<file path="src/rtl/axis_upsizer.sv">
// rtl/axis_upsizer.sv - packs RATIO narrow stream beats into one wide word, flushing early on tlast
module axis_upsizer #(
  parameter int WIDTH = 8,
  parameter int RATIO = 4
) (
  input  logic                   clock,
  input  logic                   reset,
  input  logic                   s_tvalid,
  output logic                   s_tready,
  input  logic                   s_tlast,
  input  logic [WIDTH-1:0]       s_tdata,
  output logic                   m_tvalid,
  input  logic                   m_tready,
  output logic                   m_tlast,
  output logic [RATIO-1:0]       m_tkeep,
  output logic [WIDTH*RATIO-1:0] m_tdata
);

  localparam int OUTW  = WIDTH * RATIO;
  localparam int CBITS = $clog2(RATIO);
  localparam logic [CBITS-1:0] LAST_LANE = CBITS'(RATIO - 1);

  if (RATIO < 2) begin : g_bad_ratio
    $error("axis_upsizer: RATIO must be at least 2");
  end

  logic [CBITS-1:0] lane_cnt;
  logic [OUTW-1:0]  acc_data;
  logic [RATIO-1:0] acc_keep;
  logic [OUTW-1:0]  merged_data;
  logic [RATIO-1:0] merged_keep;
  logic             accept;
  logic             closing;

  assign s_tready = !reset && (!m_tvalid || m_tready);
  assign accept   = s_tvalid && s_tready;
  assign closing  = accept && (s_tlast || (lane_cnt == LAST_LANE));

  // Accumulator lanes below the counter, the incoming beat at the counter, zeros above.
  always_comb begin
    merged_data = '0;
    merged_keep = '0;
    for (int i = 0; i < RATIO; i++) begin
      if (i < int'(lane_cnt)) begin
        merged_data[i*WIDTH +: WIDTH] = acc_data[i*WIDTH +: WIDTH];
        merged_keep[i]                = acc_keep[i];
      end else if (i == int'(lane_cnt)) begin
        merged_data[i*WIDTH +: WIDTH] = s_tdata;
        merged_keep[i]                = 1'b1;
      end
    end
  end

  always_ff @(posedge clock) begin
    if (reset) begin
      lane_cnt <= '0;
      acc_data <= '0;
      acc_keep <= '0;
      m_tvalid <= 1'b0;
      m_tlast  <= 1'b0;
      m_tkeep  <= '0;
      m_tdata  <= '0;
    end else if (closing) begin
      // s_tready guarantees any current word retires this cycle, so loading is safe.
      m_tdata  <= merged_data;
      m_tkeep  <= merged_keep;
      m_tlast  <= s_tlast;
      m_tvalid <= 1'b1;
      acc_data <= '0;
      acc_keep <= '0;
      lane_cnt <= '0;
    end else begin
      if (m_tvalid && m_tready) begin
        m_tvalid <= 1'b0;
      end
      if (accept) begin
        acc_data <= merged_data;
        acc_keep <= merged_keep;
        lane_cnt <= lane_cnt + CBITS'(1);
      end
    end
  end

endmodule

</file>
<file path="config.mk">
export PLATFORM = asap7
export DESIGN_NAME = axis_upsizer
export DESIGN_NICKNAME = d
export VERILOG_FILES = /design/src/rtl/axis_upsizer.sv
export SDC_FILE = /design/constraint.sdc
export NUM_CORES = 1
export LEC_CHECK = 0
export ABC_AREA = 1
export BUFFER_PORTS_ARGS = -buffer_cell BUFx3_ASAP7_75t_R
export CAP_MARGIN = 15
export CORE_ASPECT_RATIO = 1.1
export CORE_MARGIN = 0.5
export CORE_UTILIZATION = 30
export CORNER = BC
export CTS_BUF_LIST = BUFx8_ASAP7_75t_R
export DETAILED_ROUTE_END_ITERATION = 8
export PLACE_DENSITY = 0.45
export SLEW_MARGIN = 40
export SYNTH_ARGS = -nofsm -noshare
export SYNTH_HDL_FRONTEND = slang
export SYNTH_SLANG_ARGS = --single-unit
</file>
<file path="constraint.sdc">
# times in ps, capacitances in fF
create_clock -name clock -period 290 [get_ports clock]
set_input_delay 29 -clock clock [delete_from_list [all_inputs] [get_ports clock]]
set_output_delay 29 -clock clock [all_outputs]
set_load 2 [all_outputs]
</file>
Word-level counts from Yosys, hierarchy flattened --
Index checks and enable logic that the tools add are counted.
Storage, ports and cells: flip-flop bits (word level) 67, input bits 13, output and inout port bits 39, logic and storage cells 42
Operators by class: add/sub/neg operators 1, magnitude comparators 3, equality and inequality tests 4, multiplexer cells 16, reduce and logical (&&, ||, !) cells 11
Operators by type and width (number):
- 8-bit two-way mux | 7
- 1-bit two-way mux | 9
- 2-bit equality test, first input constant | 2
- 1-bit logical AND | 4
- 1-bit by 2-bit less-than comparator with 1-bit output, first input constant | 2
- 2-bit by 1-bit adder with 2-bit output, second input constant | 1
- 1-bit by 2-bit equality test with 1-bit output, first input constant | 1
- 2-bit equality test, second input constant | 1
- 1-bit logical NOT | 2
- 2-bit logical NOT | 1
- 1-bit logical OR | 2
- 2-bit less-than comparator, first input constant | 1
- 2-bit nonzero test | 1
- 2-bit OR reduction | 1

Logic depth before layout (Yosys ltp) --
Gate-level depths: netlist (run 1).
word-level depth 6, gate-level depth with buffers 7, gate-level depth less buffers 5

Worst setup path after synthesis (run 1) --
OpenSTA, ideal clock, no wires.
path type register -> register, start point reg m_tvalid, end point reg acc_data[10], library setup time 15.0 ps, arrival 162.7 ps, data required time 275.0 ps, slack 112.3 ps, stages on the path, launching flop included 8, path buffers 2, clock period less this slack 177.7 ps, cell sequence DFFHQNx1 > INVx2 > AOI21x1 > NAND2x2 > OAI21x1 > BUFx4f > BUFx6f > AOI21x1
On the way: longest elaborated chain between the ends 6
Ends and longest elaborated chain:
- start: declaration | RTL line 12 | output logic m_tvalid,
- start signal: assignment | RTL line 59 | m_tvalid <= 1'b0;
- start signal: assignment | RTL line 68 | m_tvalid <= 1'b1;
- start signal: assignment | RTL line 74 | m_tvalid <= 1'b0;
- 1-bit logical NOT (*) | RTL line 35 | assign s_tready = !reset && (!m_tvalid || m_tready);
- 1-bit logical OR (*) | RTL line 35
- 1-bit logical AND (*) | RTL line 35
- 1-bit logical AND (*) | RTL line 36 | assign accept = s_tvalid && s_tready;
- 1-bit logical AND | RTL line 37 | assign closing = accept && (s_tlast || (lane_cnt == LAST_LANE));
- 2-bit OR reduction (no source line)
- end signal: assignment | RTL line 77 | acc_data <= merged_data;
- end: declaration | RTL line 28 | logic [OUTW-1:0] acc_data;
Every way passes the cells marked *; elsewhere a longest branch is shown, timed or not. A chain may end at the register's enable or synchronous reset.

Worst setup path in the final report (run 1) --
start point reg m_tvalid, end point reg acc_data[21]
The elaborated chain is that of the path after synthesis.

==> results of run 1 <==
synth_stat cells, drive strengths merged:
cell     n
NOR2     5
INV     65
NOR3     1
AND2     1
BUF     24
OAI21   47
AO21    25
DFFHQN  67
OA21     2
AOI21   43
NAND2   76
OAI22    8
XOR2     1
NAND3   11
flip-flops by register name, indices dropped and copies added (netlist names):
name	flops
m_tdata	32
acc_data	24
m_tkeep	4
acc_keep	3
lane_cnt	2
m_tlast	1
m_tvalid	1
layout make-up:
| cell class | instances | share of cell area |
|---|---|---|
| Sequential cell | 67 | 0.340 |
| Tap cell | 98 | 0.0498 |
| Multi-Input combinational cell | 220 | 0.420 |
| Timing Repair Buffer | 62 | 0.102 |
| Inverter | 65 | 0.0505 |
| Clock buffer | 10 | 0.0305 |
| Clock inverter | 6 | 0.00686 |
through the flow:
stage,std cells,util
global route,528,0.357
detailed placement,511,0.343
global placement,511,0.343
CTS,528,0.357
floorplan,376,-
finish,528,0.357
critical path: stages, from the launching register on:
cell	delay [ps]
DFFHQNx1	46
INVx2	11
AOI21x1	13
NAND2x2	35
OAI21x1	19
BUFx24	27
AOI21x1	20
repair_timing:
action / CTS / global route
hold endpoints to repair: 5 / 0
hold buffers: 1 / 0
setup buffers: 0 / 0
metal layers:
layer,GRT usage,wire (µm)
M3,0.120,446
M6,0,0
M7,0,0
M2,0.162,446
M5,0.0287,36
M4,0.0190,41
logic make-up after synthesis:
kind of cell              count (synthesis)  synth area share
AOI/OAI and AO/OA                       125             0.285
xor gates and xnor gates                  1           0.00325
buffers and inverters                    89             0.116
DFF                                      67             0.396
and+or+nand+nor                          94             0.200
worst paths after layout:
kind / cells past startpoint / end / slack (ps)
setup / recovery: 6 / acc_data[21] / 71
hold / removal: 3 / m_tdata[29] / 6
hold reg to reg: 1 / m_tdata[29] / 35
setup reg to reg: 6 / acc_data[21] / 71
power groups by stage:
stage | logic (mW) | clock network, mW | registers (mW)
detailed placement | 0.104 | 0 | 0.379
global placement | 0.104 | 0 | 0.379
finish | 0.103 | 0.302 | 0.368
global route | 0.109 | 0.320 | 0.368
floorplan | 0.0861 | 0 | 0.378
CTS | 0.105 | 0.309 | 0.368
==> out/metrics.yaml, run 1 <==
hpwl_um: 661
crit_start: "m_tvalid"
rows: 49
ant_nets: 0
drtIter0Drc: 64
grt_max_degree: 62
total_power_uw: 773
period_minus_slack_ps: 219
required_ps: 317
tns_ps: 0
pwr-share-comb: 0.133
gr-total-overflow: 0
drv_slew: 0
rsz0062_at_grt: "false"
n_fill_cell: 805
start_kind: "flip-flop"
fin_area_um2: 57.4
wl_um: 970
die_area_um2: 191
final_cell_mix: "67 x DFFHQNx1, 66 x NAND2x1, 64 x INVx1, 58 x BUFx3, 47 x OAI21x1"
grtUsageTotal: 0.0669
p_sw_uw: 213
intPower_uw: 560
syn_nets: 389
run_status: "finished, final reports clean"
multiInputGateArea_um2: 24.1
placed_area_um2: 55.2
cts-root-buf: "BUFx8"
cp-end-kind: "flip-flop"
clk_path_buf_depth: 2
diodes: 0
layout_commonest_cell: "DFFHQNx1"
min_period_over_period: 0.756
grt_pass1_wl_um: 1580
ys_types: 22
fmax_ghz: 4.56
clk_pin_slew_ps: 12
initial_utilization: 0.307
synth_top_area_share: 0.396
hold_path_class: "input pin to flip-flop"
power.density_mw_per_mm2: 13500
dr.pass1.iters: 2
clock-sinks: 67
criticalPathCategory: "flip-flop to flip-flop"
cts_tree: "built"
setup_viol_count_final: 0
die_y_um: 14.4
power_frac_seq: 0.476
hold_ws_ps: 6.20
min_from: "s_tdata[5]"
die_w_um: 13.2
seqCellArea_um2: 19.5
setup_ws_ps: 70.7
grt_pass1_vias: 3103
crit_fanout: 61
routedWlPerCell_um: 1.84
drc_errors: 0
synth_seq_area_share: 0.396
vdd_ir_drop_max_uv: 2530
r2r-start: "m_tvalid"
ctsResizeCount: 0
worst_slew_pin_slew_ps: 102
yosys_warnings: 1
fin_nets: 438
routed-via-count: 3138
syn_to_final_growth_pct: 16.4
synth_area_per_cell_um2: 0.131
clock_latency_ps: 40
viasPerCell: 5.94
io_buffers: 51
crit_arrival_ps: 246
core_um2: 161
syn_area_um2: 49.3
htreeDepth: 3
max_cap_viol_count: 0
drive_gt1_frac: 0.221
syn_inst: 376
synth.largest_area_cell: "DFFHQNx1"
cts_buffers: 9
slew_headroom: 0.681
io_pins: 52
switching_share: 0.276
gp_congestion: 0.502
hold_viol: 0
synth.area.top_cells: "DFFHQNx1 40%, NAND2x1 12%, OAI21x1 11%"
p_leak_nw: 34.9
skew_ps: 2.09
yosys_register_bits: 67
dp_slack_ps: 85.0
power.share.clock: 0.391
Note: power is estimated with default switching activity, not from simulation.
==> run 2: changes to the inputs <==
- ABC_AREA: 1 -> 0
- clock period: 290 -> 220 ps (I/O delays scaled with it)
==> run 2 against run 1 <==
Effect of this change: worst setup slack got worse by 38 ps; sequential cell count did not move; power grew 38%; worst hold slack got worse by 4.4 ps; synthesized cell count is 4.5% lower; clock power increased by 40%.
==> out/metrics.yaml, run 2 <==
clk_path_buf_depth: 2
skew_ps: 2.14
syn_to_final_growth_pct: 16.9
synth_top_area_share: 0.390
n_fill_cell: 800
criticalPathCategory: "flip-flop to flip-flop"
grt_pass1_vias: 3221
die_y_um: 14.6
gr-total-overflow: 0
syn_nets: 372
rsz0062_at_grt: "false"
syn_inst: 359
drtIter0Drc: 49
synth_seq_area_share: 0.390
drv_slew: 0
crit_arrival_ps: 213
slew_headroom: 0.631
final_cell_mix: "67 x DFFHQNx1, 64 x BUFx3, 54 x INVx1, 35 x AOI211x1, 26 x OA21x2"
cp_cell_sequence: "OR2x2 > AND3x2 > BUFx6f > OA211x2 > AOI211x1"
setup_ws_ps: 33.1
final_util: 0.354
die_w_um: 13.3
crit_fanout: 30
cp_slowest_stage_delay_ps: 42
cts_buffers: 9
timing.critical_path.slowest_stage_cell: "DFFHQNx1"
die_area_um2: 194
cts-root-buf: "BUFx8"
start_kind: "flip-flop"
max_cap_viol_count: 0
worst_slew_pin_slew_ps: 118
hold_viol: 0
multiInputGateArea_um2: 25.0
io_pins: 52
grt_max_degree: 38
fin_nets: 423
required_ps: 247
seqCellArea_um2: 19.5
total_power_mw: 1.07
synthArstFlopShare: 0
routedWlPerCell_um: 2.10
rows: 50
tns_ps: 0
drive_gt1_frac: 0.398
postCtsHoldBufs: 8
htreeDepth: 3
synth.largest_area_cell: "DFFHQNx1"
yosys_warnings: 1
yosys_register_bits: 67
io_buffers: 51
fmax_ghz: 5.35
ant_nets: 0
regMostFlops: "m_tdata"
synthTopCellsByCount: "67 x DFFHQNx1, 51 x INVx1, 35 x AOI211x1, 26 x OA21x2, 22 x BUFx2"
period_minus_slack_ps: 187
wl_um: 1080
layout_commonest_cell: "DFFHQNx1"
cts_tree: "built"
min_period_over_period: 0.849
routed-via-count: 3277
viasPerCell: 6.36
cp-end-kind: "flip-flop"
dp_slack_ps: 37.7
syn_area_um2: 50.1
ctsResizeCount: 0
grtUsageTotal: 0.0721
hold_path_class: "input pin to flip-flop"
core_um2: 165
dr.pass1.iters: 4
crit_buf_inv: 1
synth_area_per_cell_um2: 0.140
run_status: "finished, final reports clean"
largest_register_ffs: 32
clk_pin_slew_ps: 12
power.density_mw_per_mm2: 18200
setup_viol_count_final: 0
hold_ws_ps: 1.82
synth.most_common_cell: "DFFHQNx1"
drc_errors: 0
diodes: 0
ys_types: 28
hpwl_um: 742
vdd_ir_drop_max_uv: 3700
reg_top3: "m_tdata: 32 flops, acc_data: 24 flops, m_tkeep: 4 flops"
ys_dominant_reg_cell: "DFFHQNx1"
grt_pass1_wl_um: 1690
gp_congestion: 0.518
p_leak_nw: 34.3
initial_utilization: 0.303
clock-sinks: 67
cp_top_family: "compound AO/OA/AOI/OAI gates"
clock_latency_ps: 40
synth.area.top_cells: "DFFHQNx1 39%, AOI211x1 12%, OAI22x1 5.5%"
cts_setup_buffers: 0
run 2: cell types whose count changed after synthesis, sizes merged, moves of 12 or more:
cell	delta
NAND2	-56
OAI21	-45
AOI211	+35
AOI21	-32
OA21	+24
AND3	+20
AND2	+19
INV	-13
OR2	+12
run 2: worst paths after layout:
kind	start	end	slack, ps	cells past startpoint
worst max-delay path	m_tvalid	m_tdata[17]	33	5
worst min-delay path	s_tdata[6]	m_tdata[30]	2	3
worst max register to register	m_tvalid	m_tdata[17]	33	5
worst min register to register	acc_data[18]	acc_data[18]	40	1
run 2: cell type report:
class / count / area share
clock buffer: 12 / 0.0359
clock inverter: 4 / 0.00349
inverter: 52 / 0.0391
multi-input combinational: 206 / 0.427
sequential: 67 / 0.334
tap: 100 / 0.0498
timing repair buffer: 74 / 0.111
run 2: worst min-delay path: stages:
cell     delay, ps
BUFx3           13
NAND2x1         11
AOI21x1          7
run 2: power by group:
part / internal (mW) / switching, mW / leakage [nW]
logic: 0.0644 / 0.0836 / 21.4
clock network: 0.250 / 0.174 / 1.92
registers: 0.483 / 0.0117 / 11.0
run 2: through the flow:
| step | cells | area, µm² |
|---|---|---|
| after global placement | 491 | 55.7 |
| after CTS | 515 | 58.5 |
| after global routing | 515 | 58.5 |
| after floorplan | 359 | 50.1 |
| after detailed placement | 491 | 55.7 |
| final | 515 | 58.5 |
run 2: metal layers:
layer,share of wire,GRT usage,vias up,wire [µm]
M7,0,0,-,0
M6,0,0,0,0
M5,0.034,0.0320,0,37
M4,0.049,0.0185,43,53
M3,0.48,0.138,118,516
M2,0.44,0.165,1793,473
M1,-,-,1323,-
run 2: logic make-up after synthesis:
family,after synthesis,share of synthesized area
AO/OA/AOI/OAI,127,0.346
buffers and inverters,86,0.111
AND/OR/NAND/NOR,79,0.153
flip-flops,67,0.390
==> run 3: changes to the inputs <==
- ABC_AREA: 0 -> 1
- PLACE_DENSITY: 0.45 -> 0.47
- clock period: 220 -> 170 ps (I/O delays scaled with it)
==> run 3 against run 2 <==
Effect of this change: power grew 25%; via count decreased by 0.43%; die area down 1.4%; clock power up 21%; fmax increased by 15%; core utilization increased by 2.1 points; sequential power grew 27%; global-route usage fell by 0.57 points; critical path depth up 1; critical endpoint is now m_tdata[30]; highest routed layer unchanged.
==> out/metrics.yaml, run 3 (synthesis results as in run 1) <==
skew_ps: 2.56
drc_errors: 0
slew_headroom: 0.825
cts_tree: "built"
clk_path_buf_depth: 2
io_buffers: 51
grt_pass1_vias: 3203
worst_slew_pin_slew_ps: 56.0
drtIter0Drc: 77
final_util: 0.374
timing.critical_path.slowest_stage_cell: "DFFHQNx1"
routedWlPerCell_um: 1.76
hold_ws_ps: 6.75
regMostFlops: "m_tdata"
vdd_ir_drop_max_uv: 4570
cp_cell_sequence: "BUFx3 > OAI21x1 > NOR2x1 > BUFx6f > NAND3x1 > OAI21x1"
cts-root-buf: "BUFx8"
power.share.clock: 0.385
crit_top_cell: "OAI21x1"
hpwl_um: 699
fin_area_um2: 60.2
grtUsageTotal: 0.0664
clock-sinks: 67
initial_utilization: 0.307
setup_viol_count_final: 0
diodes: 0
power_frac_seq: 0.469
wl_um: 985
gp_congestion: 0.499
die_y_um: 14.4
run_status: "finished, final reports clean"
start_kind: "flip-flop"
crit_fanout: 29
cts_buffers: 9
dr.pass1.iters: 2
drv_slew: 0
viasPerCell: 5.84
crit_arrival_ps: 201
intPower_uw: 969
clock_latency_ps: 41
htreeDepth: 3
fmax_ghz: 6.14
dp_cells: 524
die_w_um: 13.2
die_area_um2: 191
pwr-share-comb: 0.147
cp_slowest_stage_delay_ps: 41
clk_pin_slew_ps: 12
max_cap_viol_count: 0
reg_top3: "m_tdata: 32 flops, acc_data: 24 flops, m_tkeep: 4 flops"
p_leak_nw: 37.8
io_pins: 52
grt_pass1_wl_um: 1580
rsz0062_at_grt: "false"
cp-end-kind: "flip-flop"
drive_gt1_frac: 0.280
use_m2: 0.153
power.density_mw_per_mm2: 22300
p_sw_uw: 371
final_cell_mix: "70 x BUFx3, 66 x DFFHQNx1, 65 x NAND2x1, 63 x INVx1, 47 x OAI21x1"
largest_register_ffs: 32
globalRoutem4Util: 0.0165
layout_commonest_cell: "BUFx3"
ant_nets: 0
syn_to_final_growth_pct: 22.0
grtUsagem3: 0.127
hold_viol: 0
gr-total-overflow: 0
criticalPathCategory: "flip-flop to flip-flop"
hold_path_class: "input pin to flip-flop"
routed-via-count: 3263
cp_top_family: "buffers and inverters"
grt_max_degree: 30
final_cells: 559
switching_share: 0.277
core_um2: 161
required_ps: 208
crit_buf_inv: 2
rows: 49
placed_area_um2: 56.3
fin_nets: 469
min_period_over_period: 0.959
busiest_layer: "M2"
period_minus_slack_ps: 163
run 3: power by group through the flow:
stage          logic, mW  registers, mW  clock network [mW]
2_1_floorplan      0.152          0.645                   0
3_3_place_gp       0.185          0.646                   0
3_5_place_dp       0.185          0.647                   0
4_1_cts            0.194          0.628               0.520
5_1_grt            0.206          0.628               0.541
6_report           0.196          0.628               0.515
run 3: tightest hold or removal path, cell delays in order:
cell and delay [ps]:
BUFx2 11, BUFx3 14, NAND3x1 11, OAI21x1 6
run 3: path summary, 6_finish.rpt:
check | start | endpoint | slack (ps) | cells past startpoint
hold reg to reg | m_tdata[9] | m_tdata[9] | 35 | 1
setup reg to reg | m_tvalid | m_tdata[30] | 7 | 6
hold / removal | s_tdata[1] | m_tdata[25] | 7 | 4
setup / recovery | m_tvalid | m_tdata[30] | 7 | 6
run 3: metrics by stage:
stage	TNS [ps]	power, mW	setup slack [ps]
2_1_floorplan	-272	0.797	-5.10
3_3_place_gp	-0.566	0.832	-0.483
3_5_place_dp	-17.4	0.832	-2.18
4_1_cts	0	1.34	0.779
5_1_grt	0	1.38	0.509
6_report	0	1.34	7.02
run 3: area by class of cell:
type | count | area, µm²
fill | 871 | 101
multi-input combinational | 220 | 24.1
inverter | 65 | 2.90
clock inverter | 6 | 0.379
clock buffer | 10 | 1.75
timing repair buffer | 93 | 8.59
sequential | 67 | 19.6
tap | 98 | 2.86
run 3: routing by layer:
metal  up-vias  wire length [µm]
M7           -                 0
M6           0                 0
M5           0                36
M4          43                47
M3         114               462
M2        1760               438
M1        1346                 -
run 3: timing repair:
item,in CTS,in global routing
pin swaps,0,1
hold buffers,13,0
hold endpoints to repair,14,0
setup endpoints to repair,1,41
setup buffers,1,5
gates resized for setup,2,3
